### config.mk
export PLATFORM = ihp-sg13g2
export DESIGN_NAME = display_scanner
export DESIGN_NICKNAME = d
export VERILOG_FILES = /design/src/rtl/display_scanner.sv
export SDC_FILE = /design/constraint.sdc
export NUM_CORES = 1
export LEC_CHECK = 0
export BUFFER_PORTS_ARGS = -buffer_cell sg13g2_buf_2
export CORE_UTILIZATION = 45
export CTS_BUF_LIST = sg13g2_buf_8
export CTS_CLUSTER_DIAMETER = 60
export CTS_CLUSTER_SIZE = 8
export DETAILED_ROUTE_END_ITERATION = 8
export MAX_ROUTING_LAYER = Metal4
export PLACE_DENSITY = 0.67
export SLEW_MARGIN = 0
export SYNTH_ARGS = -nofsm -noshare
export SYNTH_HDL_FRONTEND = slang
export SYNTH_SLANG_ARGS = --single-unit
### constraint.sdc
create_clock -name clk -period 2.5 [get_ports clk]
set_input_delay 0.375 -clock clk [delete_from_list [all_inputs] [get_ports clk]]
set_output_delay 0.375 -clock clk [all_outputs]
set_load 0.02 [all_outputs]
### src/rtl/display_scanner.sv
// display_scanner: time-multiplexed scan controller for a 4-digit seven-segment display.
// Latency: load -> N_out takes 1 cycle (load in the wrap cycle) up to 4*TICK_DIV cycles.
// Backpressure: none; load is a single-cycle request and the last load before a wrap wins.
//
// Ports:
//   clk, reset        - system clock, asynchronous active-high reset
//   value_in, load    - new 16-bit display value and its single-cycle capture strobe
//   digit_en          - per-digit enable, 0 keeps that anode dark
//   blink_en          - blanks all anodes during the blink phase of the frame counter
//   sel               - one-hot digit select for the downstream nibble selector
//   N_out             - frame-stable value for the nibble selector
//   an                - active-low anode drives
//   frame_done        - one-cycle pulse after each frame wrap
//   load_ack          - one-cycle pulse after N_out takes a new value
module display_scanner #(
  parameter int TICK_DIV   = 100000,
  parameter int BLINK_LOG2 = 5
) (
  input  logic        clk,
  input  logic        reset,
  input  logic [15:0] value_in,
  input  logic        load,
  input  logic [3:0]  digit_en,
  input  logic        blink_en,
  output logic [3:0]  sel,
  output logic [15:0] N_out,
  output logic [3:0]  an,
  output logic        frame_done,
  output logic        load_ack
);

  // TICK_DIV is at least 2, so the prescaler always needs at least one bit.
  localparam int CW = (TICK_DIV > 2) ? $clog2(TICK_DIV) : 1;
  localparam logic [CW-1:0] CNT_LAST = CW'(TICK_DIV - 1);

  logic [CW-1:0]         r_cnt;
  logic [3:0]            r_sel;
  logic [15:0]           r_n_out;
  logic [15:0]           r_pend;
  logic                  r_pend_v;
  logic [BLINK_LOG2-1:0] r_fcnt;
  logic                  r_frame_done;
  logic                  r_load_ack;

  logic                  w_tick;
  logic                  w_wrap;
  logic                  w_upd;
  logic [15:0]           w_next_n;
  logic                  w_blank;
  logic [3:0]            w_an;

  // Slot boundary and frame boundary (last cycle of digit 3's slot).
  assign w_tick = (r_cnt == CNT_LAST);
  assign w_wrap = w_tick & r_sel[3];

  // A load arriving in the wrap cycle bypasses the pending buffer so it is
  // shown on the very next cycle rather than a whole frame later.
  assign w_upd    = w_wrap & (load | r_pend_v);
  assign w_next_n = load ? value_in : r_pend;

  assign w_blank = blink_en & r_fcnt[BLINK_LOG2-1];

  // Prescaler: one digit slot every TICK_DIV cycles.
  always_ff @(posedge clk or posedge reset) begin
    if (reset) begin
      r_cnt <= '0;
    end else if (w_tick) begin
      r_cnt <= '0;
    end else begin
      r_cnt <= r_cnt + CW'(1);
    end
  end

  // Ring counter: the only state is the rotating one-hot select.
  always_ff @(posedge clk or posedge reset) begin
    if (reset) begin
      r_sel <= 4'b0001;
    end else if (w_tick) begin
      r_sel <= {r_sel[2:0], r_sel[3]};
    end
  end

  // Pending buffer. The wrap consumes whatever is pending (or the bypassed
  // load), so the valid flag clears there even if a load coincides.
  always_ff @(posedge clk or posedge reset) begin
    if (reset) begin
      r_pend   <= '0;
      r_pend_v <= 1'b0;
    end else begin
      if (load) begin
        r_pend <= value_in;
      end
      if (w_wrap) begin
        r_pend_v <= 1'b0;
      end else if (load) begin
        r_pend_v <= 1'b1;
      end
    end
  end

  // Displayed value changes only at frame boundaries.
  always_ff @(posedge clk or posedge reset) begin
    if (reset) begin
      r_n_out <= '0;
    end else if (w_upd) begin
      r_n_out <= w_next_n;
    end
  end

  // Frame counter drives the blink phase from its MSB.
  always_ff @(posedge clk or posedge reset) begin
    if (reset) begin
      r_fcnt <= '0;
    end else if (w_wrap) begin
      r_fcnt <= r_fcnt + BLINK_LOG2'(1);
    end
  end

  // Registered status pulses.
  always_ff @(posedge clk or posedge reset) begin
    if (reset) begin
      r_frame_done <= 1'b0;
      r_load_ack   <= 1'b0;
    end else begin
      r_frame_done <= w_wrap;
      r_load_ack   <= w_upd;
    end
  end

  // Anode drive is combinational so digit_en/blink_en act mid-slot.
  always_comb begin
    w_an = 4'b1111;
    w_an = ~(r_sel & digit_en & {4{~w_blank}});
  end

  assign sel        = r_sel;
  assign N_out      = r_n_out;
  assign an         = reset ? 4'b1111 : w_an;
  assign frame_done = r_frame_done;
  assign load_ack   = r_load_ack;

endmodule

### ihp-sg13g2_excerpts/config.mk
# From ihp-sg13g2/config.mk (excerpt)
# A value set with ?= is a default, which the design's own settings replace.
export DONT_USE_CELLS += \
sg13g2_lgcp_1 \
sg13g2_sighold \
sg13g2_slgcp_1 \
sg13g2_dfrbp_2
export MIN_ROUTING_LAYER    ?= Metal2
export MAX_ROUTING_LAYER    ?= Metal5
### ihp-sg13g2_excerpts/tech.lef
# From ihp-sg13g2/lef/sg13g2_tech.lef (excerpt)
LAYER Metal2
  TYPE ROUTING ;
  DIRECTION VERTICAL ;
  PITCH 0.48 ;
  WIDTH 0.20 ;
END Metal2
LAYER Metal3
  TYPE ROUTING ;
  DIRECTION HORIZONTAL ;
  PITCH 0.42 ;
  WIDTH 0.20 ;
END Metal3
LAYER Metal4
  TYPE ROUTING ;
  DIRECTION VERTICAL ;
  PITCH 0.48 ;
  WIDTH 0.20 ;
END Metal4
LAYER Metal5
  TYPE ROUTING ;
  DIRECTION HORIZONTAL ;
  PITCH 0.42 ;
  WIDTH 0.20 ;
END Metal5
# From ihp-sg13g2/lef/sg13g2_stdcell.lef (excerpt)
SITE CoreSite
  CLASS CORE ;
  SIZE 0.48 BY 3.78 ;
END CoreSite
### ihp-sg13g2_excerpts/setRC.tcl
# From ihp-sg13g2/setRC.tcl (excerpt)
# Resistance in kohm and capacitance in pF, per um of wire. Final timing uses extracted values instead.
set_layer_rc -layer Metal2 -resistance 2.53519E-03 -capacitance 1.69121E-04
set_layer_rc -layer Metal3 -resistance 1.54329E-03 -capacitance 1.82832E-04
set_layer_rc -layer Metal4 -resistance 6.31424E-04 -capacitance 1.66454E-04
set_layer_rc -layer Metal5 -resistance 6.84051E-04 -capacitance 8.57431E-05
set_wire_rc -signal -resistance 2.07259E-03 -capacitance 1.73072E-04
set_wire_rc -clock -resistance 2.48603E-03 -capacitance 1.44812E-04
### ihp-sg13g2_excerpts/cells.lib
/* An excerpt, not the whole library; the values are those that the flow read. It holds, for a
   selection of cell families, the type with the most instances after synthesis of run 1. Some cells
   of the worst setup path after synthesis of run 1 are included. Delay tables are given for some
   arcs of that path. Further tables are examples, with their first few index points only. Other
   cells, attributes and tables are omitted. */
/* ihp-sg13g2/lib/sg13g2_stdcell_typ_1p20V_25C.lib */
library (sg13g2_stdcell_typ_1p20V_25C) {
  delay_model : table_lookup;
  capacitive_load_unit (1,pf);
  leakage_power_unit : "1pW";
  time_unit : "1ns";
  voltage_unit : "1V";
  nom_temperature : 25;
  nom_voltage : 1.2;
  operating_conditions (sg13g2_stdcell_typ_1p20V_25C) {
    process : 1;
    temperature : 25;
    voltage : 1.2;
  }
  lu_table_template (TIMING_DELAY_7x7ds1) {
    variable_1 : input_net_transition;
    variable_2 : total_output_net_capacitance;
  }
  power_lut_template (passive_POWER_7x1ds1) {
    variable_1 : input_transition_time;
  }
  cell (sg13g2_buf_8) {
    area : 23.5872;
    pin (X) {
      direction : "output";
      function : "A";
      timing () {
        related_pin : "A";
        timing_sense : positive_unate;
        timing_type : combinational;
        cell_rise (TIMING_DELAY_7x7ds1) {
          index_1 ("0.0186, 0.0966, 0.174, 0.3294, 0.6408, 1.263, 2.5074");
          index_2 ("0.001, 0.1872, 0.312, 0.5184, 0.864, 1.44, 2.4");
          values ( \
            "0.0558704, 0.128711, 0.172578, 0.244419, 0.365035, 0.565099, 0.898737", \
            "0.0936785, 0.167695, 0.211413, 0.283443, 0.403843, 0.604508, 0.938082", \
            "0.118276, 0.194256, 0.23788, 0.309986, 0.430223, 0.630608, 0.964049", \
            "0.153844, 0.234287, 0.277558, 0.348997, 0.468887, 0.668695, 1.00243", \
            "0.202884, 0.292883, 0.335451, 0.406911, 0.526009, 0.725633, 1.05896", \
            "0.269509, 0.377137, 0.419155, 0.489546, 0.608051, 0.806617, 1.13888", \
            "0.359444, 0.487487, 0.536873, 0.606497, 0.725066, 0.923544, 1.25452" \
          );
        }
      }
    }
    pin (A) {
      direction : "input";
      capacitance : 0.00856578;
    }
  }
  cell (sg13g2_dfrbpq_1) {
    area : 48.9888;
    cell_leakage_power : 510.516;
    pin (Q) {
      direction : "output";
      function : "IQ";
    }
    pin (CLK) {
      direction : "input";
      capacitance : 0.00276968;
      internal_power () {
        rise_power (passive_POWER_7x1ds1) {
          index_1 ("0.0186, 0.0966, 0.174");
          values ( \
            "0.0110468, 0.0106605, 0.0106869" \
          );
        }
      }
    }
    pin (D) {
      direction : "input";
      capacitance : 0.00141962;
    }
    pin (RESET_B) {
      direction : "input";
      capacitance : 0.00508666;
    }
    ff (IQ,IQN) {
      clear : "RESET_B'";
      clocked_on : "CLK";
      next_state : "D";
    }
  }
  cell (sg13g2_mux2_1) {
    area : 18.144;
    cell_leakage_power : 246.339;
    pin (X) {
      direction : "output";
      function : "(!S*A0)+(S*A1)";
    }
    pin (A0) {
      direction : "input";
      capacitance : 0.00278055;
    }
    pin (A1) {
      direction : "input";
      capacitance : 0.00288461;
    }
    pin (S) {
      direction : "input";
      capacitance : 0.00505031;
    }
  }
  cell (sg13g2_nor2_1) {
    area : 7.2576;
    cell_leakage_power : 82.9235;
    pin (Y) {
      direction : "output";
      function : "!(A+B)";
    }
    pin (A) {
      direction : "input";
      capacitance : 0.00304068;
    }
    pin (B) {
      direction : "input";
      capacitance : 0.00291906;
    }
  }
  cell (sg13g2_nor3_2) {
    area : 16.3296;
    pin (Y) {
      direction : "output";
      function : "!(A+B+C)";
      timing () {
        related_pin : "A";
        timing_sense : negative_unate;
        timing_type : combinational;
        cell_rise (TIMING_DELAY_7x7ds1) {
          index_1 ("0.0186, 0.0966, 0.174, 0.3294, 0.6408, 1.263, 2.5074");
          index_2 ("0.001, 0.0468, 0.078, 0.1296, 0.216, 0.36, 0.6");
          values ( \
            "0.0698204, 0.274513, 0.411829, 0.638429, 1.01783, 1.65016, 2.70379", \
            "0.0948904, 0.301871, 0.439684, 0.66699, 1.04692, 1.67923, 2.73304", \
            "0.109775, 0.323608, 0.461461, 0.688967, 1.06903, 1.70201, 2.75691", \
            "0.128533, 0.362803, 0.502901, 0.731004, 1.11134, 1.74478, 2.79978", \
            "0.149125, 0.428172, 0.57874, 0.814054, 1.19694, 1.83053, 2.88534", \
            "0.168562, 0.527175, 0.698296, 0.957682, 1.35908, 2.00138, 3.05584", \
            "0.199321, 0.666973, 0.881741, 1.18385, 1.63132, 2.31513, 3.39595" \
          );
        }
      }
    }
    pin (A) {
      direction : "input";
      capacitance : 0.00575969;
    }
    pin (B) {
      direction : "input";
      capacitance : 0.0057518;
    }
    pin (C) {
      direction : "input";
      capacitance : 0.00557185;
    }
  }
  cell (sg13g2_or4_1) {
    area : 14.5152;
    pin (X) {
      direction : "output";
      function : "(A+B+C+D)";
      timing () {
        related_pin : "C";
        timing_sense : positive_unate;
        timing_type : combinational;
        cell_fall (TIMING_DELAY_7x7ds1) {
          index_1 ("0.0186, 0.0966, 0.174, 0.3294, 0.6408, 1.263, 2.5074");
          index_2 ("0.001, 0.0234, 0.039, 0.0648, 0.108, 0.18, 0.3");
          values ( \
            "0.166238, 0.252877, 0.294672, 0.356589, 0.454799, 0.615515, 0.882243", \
            "0.191865, 0.279143, 0.320768, 0.382448, 0.481033, 0.642073, 0.908289", \
            "0.213231, 0.301363, 0.343039, 0.405562, 0.50387, 0.664672, 0.931329", \
            "0.247228, 0.338341, 0.380683, 0.443769, 0.542969, 0.704174, 0.971078", \
            "0.297217, 0.393971, 0.437515, 0.501449, 0.600507, 0.762731, 1.03029", \
            "0.365647, 0.474943, 0.520786, 0.586176, 0.686071, 0.84759, 1.11574", \
            "0.463388, 0.592386, 0.643482, 0.712625, 0.816076, 0.978397, 1.24595" \
          );
        }
      }
    }
    pin (A) {
      direction : "input";
      capacitance : 0.00258785;
    }
    pin (B) {
      direction : "input";
      capacitance : 0.00249715;
    }
    pin (C) {
      direction : "input";
      capacitance : 0.00246439;
    }
    pin (D) {
      direction : "input";
      capacitance : 0.00238229;
    }
  }
}
After elaboration in Yosys (flattened, before gate mapping)
Cells that the tools add are included.
- add/sub/neg operators: 2
- multiply operators: 0
- div/mod/pow operators: 0
- $lt $le $gt $ge: 0
- eq/ne operators: 1
- shift-type cells: 0
- mux-type cells: 5
- bitwise logic cells: 8
- reduce and logical (&&, ||, !) cells: 1
- operators with widths (operator ; count):
    adder 17 x 1 -> 17 bit (second input constant) ; 1
    == test 17 bit (second input constant) ; 1
    2-to-1 mux 17 bit ; 1
    2-to-1 mux 16 bit ; 1
    AND 4 bit ; 2
    adder 5 x 1 -> 5 bit (second input constant) ; 1
    2-to-1 mux 4 bit ; 1
    NOT 4 bit ; 1
    AND 1 bit ; 3
    2-to-1 mux 1 bit ; 2
    nonzero test 2 bit ; 1
    NOT 1 bit ; 1
    OR 1 bit ; 1
- register bits after elaboration: 61
- latch bits: 0
- RAM bits: 0
- ROM bits: 0
- bits of input ports: 24
- output and inout bits: 26
- memories kept: 0

Depth between registers and ports, before layout
Gate-level depths: netlist of run 1.
- word-level depth: 5
- depth in mapped cells: 6
- mapped depth without buffers: 4

Worst setup path before layout of run 1
No wires, ideal clock.
- path kind: input-to-reg
- start point: in load
- end point: reg r_n_out[10] (netlist: N_out[10])
- library setup time: 0.122 ns
- data arrival time: 1.376 ns
- data required time: 2.378 ns
- slack: 1.002 ns
- stages: 6
- cells stage by stage: buf_1 nor2_1 or4_1 nor3_2 buf_8 mux2_1
- word-level cells in the longest chain between the ends: 2
- ends and longest elaborated chain (element ; RTL line ; source):
    start, declared ; 22 ; input logic load,
    OR 1 bit ; 58 ; assign w_upd = w_wrap & (load | r_pend_v);
    AND 1 bit ; 58 ;
    end signal, assigned ; 106 ; r_n_out <= w_next_n;
    end, declared ; 38 ; logic [15:0] r_n_out;
Several ways; a longest one is shown, not always the timed one.
A chain may end at the register's enable or synchronous reset.

Final worst setup path of run 1
- start point: reg r_cnt[1]
- end point: reg r_n_out[2] (netlist: N_out[2])
- word-level cells in the longest chain between the ends: 3
- ends and longest elaborated chain (element ; RTL line ; source):
    start, declared ; 36 ; logic [CW-1:0] r_cnt;
    start signal, assigned ; 70 ; r_cnt <= r_cnt + CW'(1);
    == test 17 bit ; 53 ; assign w_tick = (r_cnt == CNT_LAST);
    AND 1 bit ; 54 ; assign w_wrap = w_tick & r_sel[3];
    AND 1 bit ; 58 ;
Every way passes these cells.

Use of the excerpt's cells after synthesis of run 1
- instances and area (cell type ; count ; area of all instances (um^2)):
    dfrbpq_1 ; 61 ; 2988.3
    mux2_1 ; 30 ; 544.3
    nor2_1 ; 12 ; 87.1
    nor3_2 ; 2 ; 32.7
    buf_8 ; 1 ; 23.6
    or4_1 ; 1 ; 14.5
    types not in the excerpt (18) ; 93 ; 1008.8
    all cells ; 200 ; 4699.3

Cell delays on the worst setup path before layout of run 1
No wires, ideal clock.
- path kind: input-to-reg
- arrival at the input port: 0.3750 ns
- arcs (cell type ; pins ; edges ; input transition (ns) ; load (pF) ; arc delay (ns) ; arrival at the output (ns)):
    buf_1 ; A -> X ; rise -> rise ; 0.0000 ; 0.0359 ; 0.1421 ; 0.5171
    nor2_1 ; A -> Y ; rise -> fall ; 0.1539 ; 0.0055 ; 0.0800 ; 0.5971
    or4_1 ; C -> X ; fall -> fall ; 0.0528 ; 0.0086 ; 0.2072 ; 0.8042
    nor3_2 ; A -> Y ; fall -> rise ; 0.0617 ; 0.0392 ; 0.2556 ; 1.0599
    buf_8 ; A -> X ; rise -> rise ; 0.2778 ; 0.0510 ; 0.1632 ; 1.2231
    mux2_1 ; S -> X ; rise -> fall ; 0.0491 ; 0.0014 ; 0.1529 ; 1.3760
- data arrival time: 1.3760 ns
- data required time: 2.3779 ns
- slack: 1.0019 ns

==> impl_metrics.yaml, run 1 <==
cts:
  clock_latency_ps: 220
  numCtsBuffers: 17
  maximum_level_of_the_cts_h_tree: 4
  tritoncts: "built"
  cts.repair.resized: 0
  clkSinkCount: 61
  cts.hold.buffers_added: 0
  clkSlewWorstSetupHoldPaths_ps: 30
  cts-root-buf: "sg13g2_buf_8"
  postCtsSetupRepairBufs: 0
  ctsLongestPathBuffers: 2
power:
  internal_power_w: 0.00188
  power.share.switching_pct: 13.6
  power_density_nw_per_um2: 387
  p_switching_w: 0.000297
  vdd_ir_drop_max_uv: 3640
  p_comb_share_pct: 3.3
  power.share.clock_pct: 34.5
  standby_leakage_power_nw: 315
  power.sequential.fraction_pct: 62.1
critical_path:
  critPathBufInv: 1
  timing.setup.critical_path_class: "reg -> reg"
  reg2reg_slack_ps: 990
  peak_per_stage_delay_on_the_critical_path_ps: 310
  timing.critical_path.slowest_stage_cell: "sg13g2_nand4_1"
  critPathArrivalTime_ps: 1610
  timing.critical_path.cells: "nand4_1 -> or4_1 -> nor3_2 -> buf_1 -> mux2_2"
  worst-endpoint-required_ps: 2600
  crit_path_end_kind: "register"
  critPathTopFamily: "simple AND/OR/NAND/NOR gates"
  critical_path_launch_point_type: "register"
  worstPathMaxFanout: 8
logic_synthesis:
  synth-seq-area-share_pct: 63.6
  synth_cell_types: 24
  synth.net_count: 224
  ys_warn_count: 1
  ys_seq_elements: 61
  synth.avg_cell_area_um2: 23.5
  mapped_area_um2: 4700
  netlist_instances: 200
sta:
  timing.final.crit_period_ps: 1510
  tightest_slew_ps: 330
  slew_headroom_pct: 86.8
  timing.final.hold_violations: 0
  share_of_the_clock_period_used_by_the_worst_path_pct: 60.5
  grt_setup_unrepaired: "false"
  final_max_slew_viol_count: 0
  fmax_mhz: 661
  final.setup.tns_ps: 0
  setup_violations: 0
  pins_over_their_fanout_limit: 1
  fin_worst_skew_ps: 2.45
die:
  core_um2: 10000
  floorplan.initialDensity_pct: 47.0
  std_cell_rows: 26
  well_tap_count: 0
  ios: 50
  floorplan.die.height_um: 137
  design.die.area_um2: 18800
  floorplan.die.width_um: 137
outcome:
  status: "finished with violations"
  failed_checks: "max-fanout violations"
run:
  max-cap-violations: 0
placed_design:
  port_buffers: 49
  routabilityCongestion: 0.702
  place.detailed.hpwl_mm: 5.36
drt:
  totalWireLength_mm: 7.09
  dr_total_vias: 1662
  detailedRoute.firstIterationViolations: 65
  drtAntennaViolNets: 0
  wl_per_cell_um: 25.4
  drtPass1Iterations: 4
  remaining_drc_errors: 0
  post_drt_via_cell_ratio: 5.96
global_routing:
  maximum_number_of_pins_on_one_net_before_global_route_repair: 17
  grt_first_pass_wirelength_mm: 11.9
  grt_overflow_total: 0
  grt_pass1_vias: 1893
  global_route.usage.total_pct: 7.90
  grt_antenna_before_repair: 0
final_layout:
  layout.nets: 302
  area_delta_synth_final_pct: 19.5
  multi_input_area_um2: 1620
  post_route_cells_drive_above_1_share_pct: 26.5
  layout.cells.most_common_list: "sg13g2_dfrbpq_1 (61), sg13g2_buf_2 (49), sg13g2_mux2_1 (30)"
  fillerInstances: 501
  count_of_inserted_antenna_diode_cells: 0
  sequential_cell_area_um2: 2990
  final_core_utilization_pct: 56.2
  layout_commonest_cell: "sg13g2_dfrbpq_1"
min_path:
  min_path_type: "reg -> reg"
[state kept, by name, summed over array words and instances, names as in the netlist]
signal,flops
r_pend_v,1
sel,4
r_fcnt,5
r_pend,16
load_ack,1
r_cnt,17
frame_done,1
N_out,16
[final timing paths]
path / to / from / cells after the start
hold / removal: r_fcnt[3] / r_fcnt[3] / 1
hold reg to reg: r_fcnt[3] / r_fcnt[3] / 1
setup / recovery: N_out[2] / r_cnt[1] / 5
max in group asynchronous: r_cnt[14] / reset / 4
setup reg to reg: N_out[2] / r_cnt[1] / 5
min in group asynchronous: r_cnt[4] / reset / 2
[cells in the mapped netlist]
library cell | n | share of area (%)
sg13g2_a21oi_1 | 1 | 0.19
sg13g2_and2_1 | 2 | 0.39
sg13g2_and3_1 | 1 | 0.27
sg13g2_and4_1 | 2 | 0.62
sg13g2_buf_1 | 3 | 0.46
sg13g2_buf_8 | 1 | 0.50
sg13g2_dfrbpq_1 | 61 | 64
sg13g2_inv_1 | 9 | 1.0
sg13g2_mux2_1 | 30 | 12
sg13g2_mux2_2 | 6 | 2.5
sg13g2_nand2_1 | 9 | 1.4
sg13g2_nand2b_1 | 2 | 0.39
sg13g2_nand3_1 | 10 | 1.9
sg13g2_nand4_1 | 10 | 2.3
sg13g2_nor2_1 | 12 | 1.9
sg13g2_nor2b_1 | 2 | 0.39
sg13g2_nor3_1 | 5 | 0.97
sg13g2_nor3_2 | 2 | 0.69
sg13g2_nor4_1 | 8 | 1.9
sg13g2_o21ai_1 | 3 | 0.58
sg13g2_or3_1 | 1 | 0.27
sg13g2_or4_1 | 1 | 0.31
sg13g2_xnor2_1 | 10 | 3.1
sg13g2_xor2_1 | 9 | 2.8
[layer usage]
metal | wire, um | global-route usage [%]
Metal2 | 3510 | 13.7
Metal3 | 3510 | 9.39
Metal4 | 73 | 0.122
Metal5 | 0 | -
[kinds of logic after synthesis]
group                  Yosys count  synth area share, %
XOR/XNOR                        19                 5.87
AO/OA/AOI/OAI                    4                0.772
AND/OR/NAND/NOR                 67                 13.6
buffers and inverters           13                 2.01
flip-flops                      61                 63.6
multiplexers                    36                 14.1
[area by class of cell]
class                           instances  area share [%]
Sequential cell                        61            53.2
Multi-Input combinational cell        126            28.8
Timing Repair Buffer                   63            9.72
Clock buffer                           17            7.14
Inverter                                9           0.872
Clock inverter                          3           0.291
[power by group through the flow]
stage | Clock, W | Combinational [W] | Sequential (W)
after floorplan | 0 | 0.0000375 | 0.00137
after global placement | 0 | 0.0000736 | 0.00136
after detailed placement | 0 | 0.0000738 | 0.00136
after CTS | 0.000770 | 0.0000752 | 0.00135
after global routing | 0.000809 | 0.0000814 | 0.00135
final | 0.000751 | 0.0000724 | 0.00135
[stage by stage]
step / cell area (um2) / hold WS, ps / power [W] / setup slack (ps) / instances
floorplan: 4700 / 255 / 0.00141 / 847 / 200
global placement: 5200 / 272 / 0.00144 / 1030 / 259
detailed placement: 5200 / 272 / 0.00144 / 981 / 259
CTS: 5620 / 283 / 0.00220 / 976 / 279
global route: 5620 / 297 / 0.00224 / 848 / 279
finish: 5620 / 278 / 0.00218 / 988 / 279
Note: power is estimated with default switching activity, not from simulation.
==> run 2: changes to the inputs <==
--- a/config.mk
+++ b/config.mk
@@ -12,7 +12,7 @@
 export CTS_CLUSTER_SIZE = 8
 export DETAILED_ROUTE_END_ITERATION = 8
 export MAX_ROUTING_LAYER = Metal4
-export PLACE_DENSITY = 0.67
+export PLACE_DENSITY = 0.7
 export SLEW_MARGIN = 0
 export SYNTH_ARGS = -nofsm -noshare
 export SYNTH_HDL_FRONTEND = slang
==> constraint.sdc (replaced) <==
create_clock -name clk -period 1.2 [get_ports clk]
set_input_delay 0.18 -clock clk [delete_from_list [all_inputs] [get_ports clk]]
set_output_delay 0.18 -clock clk [all_outputs]
set_load 0.02 [all_outputs]
==> impl_metrics.yaml, run 2 (synthesis results as in run 1) <==
placed_design:
  placedCellCount: 285
  postPlaceCellArea_um2: 5460
  routabilityCongestion: 0.712
  port_buffers: 49
  place.detailed.hpwl_mm: 5.95
drt:
  detailedRoute.firstIterationViolations: 148
  drtPass1Iterations: 4
  post_drt_via_cell_ratio: 5.86
  wl_metal3_mm: 3.77
  remaining_drc_errors: 0
  wl_per_cell_um: 25.0
  dr_total_vias: 1865
  totalWireLength_mm: 7.95
  detailroute.wirelength.metal4_um: 87
  drtAntennaViolNets: 0
  metal2Wirelength_mm: 4.09
power:
  standby_leakage_power_nw: 290
  power_density_nw_per_um2: 770
  vdd_ir_drop_max_uv: 12500
die:
  well_tap_count: 0
  floorplan.die.width_um: 137
  ios: 50
  floorplan.initialDensity_pct: 47.0
  floorplan.die.height_um: 137
  core_um2: 10000
  std_cell_rows: 26
  design.die.area_um2: 18800
sta:
  slew_headroom_pct: 90.7
  share_of_the_clock_period_used_by_the_worst_path_pct: 97.4
  timing.final.hold_violations: 0
  timing.final.crit_period_ps: 1170
  pins_over_their_fanout_limit: 1
  fin_worst_skew_ps: 4.74
  tightest_slew_ps: 232
  fmax_mhz: 856
  grt_setup_unrepaired: "true"
  setup_violations: 0
  final_max_slew_viol_count: 0
final_layout:
  post_route_cells_drive_above_1_share_pct: 31.8
  cell_area_after_layout_um2: 6030
  fillerInstances: 491
  number_of_standard_cells_in_the_final_layout_excluding_fillers: 318
  largest_reg_flops: 17
  layout.cells.most_common_list: "sg13g2_dfrbpq_1 (55), sg13g2_buf_2 (55), sg13g2_buf_1 (32)"
  layout.nets: 331
  count_of_inserted_antenna_diode_cells: 0
  area_delta_synth_final_pct: 28.3
  max_flop_register: "r_cnt"
cts:
  ctsLongestPathBuffers: 2
  maximum_level_of_the_cts_h_tree: 4
  clock_latency_ps: 220
  numCtsBuffers: 17
  cts-root-buf: "sg13g2_buf_8"
  clkSinkCount: 61
  tritoncts: "built"
  clkSlewWorstSetupHoldPaths_ps: 30
global_routing:
  grt_first_pass_wirelength_mm: 13.1
  grt_pass1_vias: 2073
  global_route.usage.total_pct: 8.72
  grt_antenna_before_repair: 0
  grt_overflow_total: 0
  maximum_number_of_pins_on_one_net_before_global_route_repair: 17
critical_path:
  critPathBufInv: 2
  critPathTopFamily: "simple AND/OR/NAND/NOR gates"
  startpoint: "r_cnt[2]"
  worstPathMaxFanout: 8
  critical_path_launch_point_type: "register"
  critPathArrivalTime_ps: 1270
  crit-reg2reg-launch: "r_cnt[2]"
  worst-endpoint-required_ps: 1300
  timing.critical_path.slowest_stage_cell: "sg13g2_or4_1"
  timing.setup.critical_path_class: "reg -> reg"
  peak_per_stage_delay_on_the_critical_path_ps: 210
  crit_path_end_kind: "register"
  timing.critical_path.cells: "nand4_1 -> or4_1 -> nor3_2 -> buf_2 -> buf_8 -> mux2_1"
outcome:
  failed_checks: "max-fanout violations"
  status: "finished with violations"
run:
  max-cap-violations: 0
min_path:
  min_path_type: "in -> reg"
  hold_path_startpoint: "value_in[2]"
run 2: worst register-to-register path, stage delays in order, from the launching register on:
cell	delay, ps
sg13g2_dfrbpq_2	200
sg13g2_nand4_1	130
sg13g2_or4_1	210
sg13g2_nor3_2	140
sg13g2_buf_2	130
sg13g2_buf_8	90
sg13g2_mux2_1	160
run 2: stage by stage:
step	utilization, %	power (W)	setup slack, ps	hold slack [ps]	TNS (ps)
detailed placement	54.6	0.00301	10.3	267	0
global placement	54.6	0.00300	53.5	267	0
finish	60.3	0.00464	31.3	167	0
CTS	59.3	0.00467	7.19	155	0
global route	60.3	0.00478	-27.8	157	-211
floorplan	-	0.00293	-103	255	-1180
run 2: timing repair:
action | CTS | global route
hold buffers | 0 | 0
setup buffers | 0 | 3
gates resized for setup | 0 | 14
endpoints found under the setup margin | 0 | 25
run 2: power by group:
group          internal (W)  switching (W)
clock               0.00106       0.000600
combinational     0.0000844      0.0000792
sequential          0.00281      0.0000148
total               0.00395       0.000694
run 2: final cells by class:
| type | instances | area (um2) | area share, % |
|---|---|---|---|
| flip-flops and latches | 61 | 3000 | 49.7 |
| clock buffers | 17 | 401 | 6.65 |
| multi-input cells | 126 | 1670 | 27.7 |
| clock inverters | 13 | 70.8 | 1.17 |
| inverters | 9 | 50.8 | 0.842 |
| repair buffers | 92 | 840 | 13.9 |
run 2: per-layer routing:
metal | vias to the layer above | part of all wire (%) | global-route usage, %
Metal1 | 987 | - | -
Metal2 | 864 | 51 | 15.3
Metal3 | 14 | 47 | 10.3
Metal4 | 0 | 1.1 | 0
Metal5 | - | 0 | -
run 2: path summary, 6_finish.rpt:
path | end | slack [ps] | cells after the start
setup / recovery | N_out[13] | 30 | 6
hold / removal | r_pend[2] | 170 | 2
setup reg to reg | N_out[13] | 30 | 6
hold reg to reg | r_fcnt[1] | 280 | 1
max in group asynchronous | N_out[13] | 580 | 4
min in group asynchronous | r_pend[3] | 260 | 2
==> run 3: changes to the inputs <==
--- a/config.mk
+++ b/config.mk
@@ -6,13 +6,15 @@
 export NUM_CORES = 1
 export LEC_CHECK = 0
 export BUFFER_PORTS_ARGS = -buffer_cell sg13g2_buf_2
-export CORE_UTILIZATION = 45
+export CELL_PAD_IN_SITES_DETAIL_PLACEMENT = 1
+export CELL_PAD_IN_SITES_GLOBAL_PLACEMENT = 1
+export CORE_UTILIZATION = 43
 export CTS_BUF_LIST = sg13g2_buf_8
 export CTS_CLUSTER_DIAMETER = 60
 export CTS_CLUSTER_SIZE = 8
 export DETAILED_ROUTE_END_ITERATION = 8
 export MAX_ROUTING_LAYER = Metal4
-export PLACE_DENSITY = 0.7
+export PLACE_DENSITY = 0.79
 export SLEW_MARGIN = 0
 export SYNTH_ARGS = -nofsm -noshare
 export SYNTH_HDL_FRONTEND = slang
==> impl_metrics.yaml, run 3 (synthesis results as in run 1) <==
sta:
  setup_violations: 18
  share_of_the_clock_period_used_by_the_worst_path_pct: 105
  tightest_slew_ps: 293
  finalHoldWorstSlack_ps: 169
  timing.final.crit_period_ps: 1260
  grt_setup_unrepaired: "true"
  slew_headroom_pct: 88.3
  fmax_mhz: 791
  layout_setup_ws_ps: -64.1
  pins_over_their_fanout_limit: 1
  fin_worst_skew_ps: 3.89
  final_max_slew_viol_count: 0
  timing.final.hold_violations: 0
drt:
  wl_per_cell_um: 28.0
  drtPass1Iterations: 4
  remaining_drc_errors: 0
  dr_total_vias: 1866
  drtAntennaViolNets: 0
  totalWireLength_mm: 9.14
  detailedRoute.firstIterationViolations: 86
  post_drt_via_cell_ratio: 5.72
critical_path:
  critPathBufInv: 2
  critPathArrivalTime_ps: 1360
  reg2reg_slack_ps: -60
  timing.critical_path.cells: "nand4_1 -> or4_1 -> nor3_2 -> buf_2 -> buf_8 -> mux2_1"
  cp.depth: 6
  critPathTopFamily: "simple AND/OR/NAND/NOR gates"
  worst_r2r_path_depth: 6
  worstPathMaxFanout: 8
  crit-reg2reg-launch: "r_cnt[1]"
  timing.setup.critical_path_class: "reg -> reg"
  rr_endpoint: "N_out[14]"
  peak_per_stage_delay_on_the_critical_path_ps: 260
  critical_path_launch_point_type: "register"
  timing.critical_path.slowest_stage_cell: "sg13g2_or4_1"
  worst-endpoint-required_ps: 1300
  crit_path_end_kind: "register"
final_layout:
  layout.nets: 337
  count_of_inserted_antenna_diode_cells: 0
  area_delta_synth_final_pct: 28.9
  layout_commonest_cell: "sg13g2_buf_2"
  number_of_standard_cells_in_the_final_layout_excluding_fillers: 326
  final_core_utilization_pct: 57.0
  max_flop_register: "r_cnt"
  post_route_cells_drive_above_1_share_pct: 29.8
  fillerInstances: 660
  layout.cells.most_common_list: "sg13g2_buf_2 (59), sg13g2_dfrbpq_1 (57), sg13g2_buf_1 (36)"
  largest_reg_flops: 17
cts:
  clkSlewWorstSetupHoldPaths_ps: 30
  ctsLongestPathBuffers: 2
  clock_latency_ps: 220
  clkSinkCount: 61
  numCtsBuffers: 17
  tritoncts: "built"
  maximum_level_of_the_cts_h_tree: 4
  cts-root-buf: "sg13g2_buf_8"
die:
  std_cell_rows: 27
  floorplan.die.height_um: 140
  core_um2: 10600
  design.die.area_um2: 19500
  ios: 50
  floorplan.die.width_um: 140
  floorplan.initialDensity_pct: 44.2
  well_tap_count: 0
placed_design:
  placedCellCount: 285
  port_buffers: 49
  routabilityCongestion: 0.555
  place.detailed.hpwl_mm: 6.69
min_path:
  hold_path_startpoint: "value_in[0]"
  min_to: "r_pend[0]"
  min_path_type: "in -> reg"
  worstHoldPathCells: 2
power:
  power_density_nw_per_um2: 768
  vdd_ir_drop_max_uv: 7120
  standby_leakage_power_nw: 295
global_routing:
  grt_overflow_total: 0
  grt_antenna_before_repair: 0
  global_route.usage.total_pct: 9.21
  grt_first_pass_wirelength_mm: 14.0
  maximum_number_of_pins_on_one_net_before_global_route_repair: 17
  grt_pass1_vias: 1977
outcome:
  failed_checks: "max-fanout violations, negative setup slack"
  status: "finished with violations"
run:
  max-cap-violations: 0
run 3: final cells by class:
class | instances | area, um2 | share of cell area (%)
flip-flops and latches | 61 | 3000 | 49.5
multi-input cells | 126 | 1660 | 27.4
repair buffers | 98 | 867 | 14.3
clock buffers | 17 | 401 | 6.62
clock inverters | 15 | 81.6 | 1.35
inverters | 9 | 50.8 | 0.839
run 3: metrics by stage:
stage / total power (W) / setup TNS [ps] / area [um2] / setup WS [ps]
after floorplan: 0.00293 / -1180 / 4710 / -103
after global placement: 0.00300 / 0 / 5430 / 4.19
after detailed placement: 0.00301 / -279 / 5430 / -40.6
after CTS: 0.00469 / -186 / 5930 / -24.0
after global routing: 0.00480 / -2320 / 6060 / -120
final: 0.00465 / -738 / 6060 / -64.1
run 3: power breakdown:
group          switching, W  internal (W)
clock network      0.000600       0.00107
logic             0.0000820     0.0000833
registers         0.0000172       0.00281
total              0.000699       0.00395
run 3: worst max-delay path by stage:
stage | startpoint | end | slack, ps
2_1_floorplan | r_cnt[0] | N_out[10] | -100
3_3_place_gp | r_cnt[2] | N_out[1] | 4
3_5_place_dp | r_cnt[2] | N_out[5] | -40
4_1_cts | r_cnt[3] | N_out[9] | -20
5_1_grt | r_cnt[2] | r_fcnt[3] | -120
6_report | r_cnt[1] | N_out[14] | -60
run 3: what timing repair did:
item / 4_1_cts / 5_1_grt
hold buffers: 0 / 0
setup buffers: 0 / 9
setup endpoints to repair: 15 / 29
pin swaps: 1 / 7
resized for setup: 3 / 7
run 3: routing by layer:
layer | global-route usage [%] | routed length [um] | vias to the layer above | share of wire, %
Metal1 | - | - | 1002 | -
Metal3 | 9.16 | 3480 | 22 | 38
Metal4 | 0 | 127 | 0 | 1.4
Metal2 | 18.5 | 5540 | 842 | 61
Metal5 | - | 0 | - | 0
run 3: worst register-to-register path, stage delays in order (launching register included):
cell	delay, ps
sg13g2_dfrbpq_2	200
sg13g2_nand4_1	150
sg13g2_or4_1	260
sg13g2_nor3_2	150
sg13g2_buf_2	130
sg13g2_buf_8	90
sg13g2_mux2_1	160
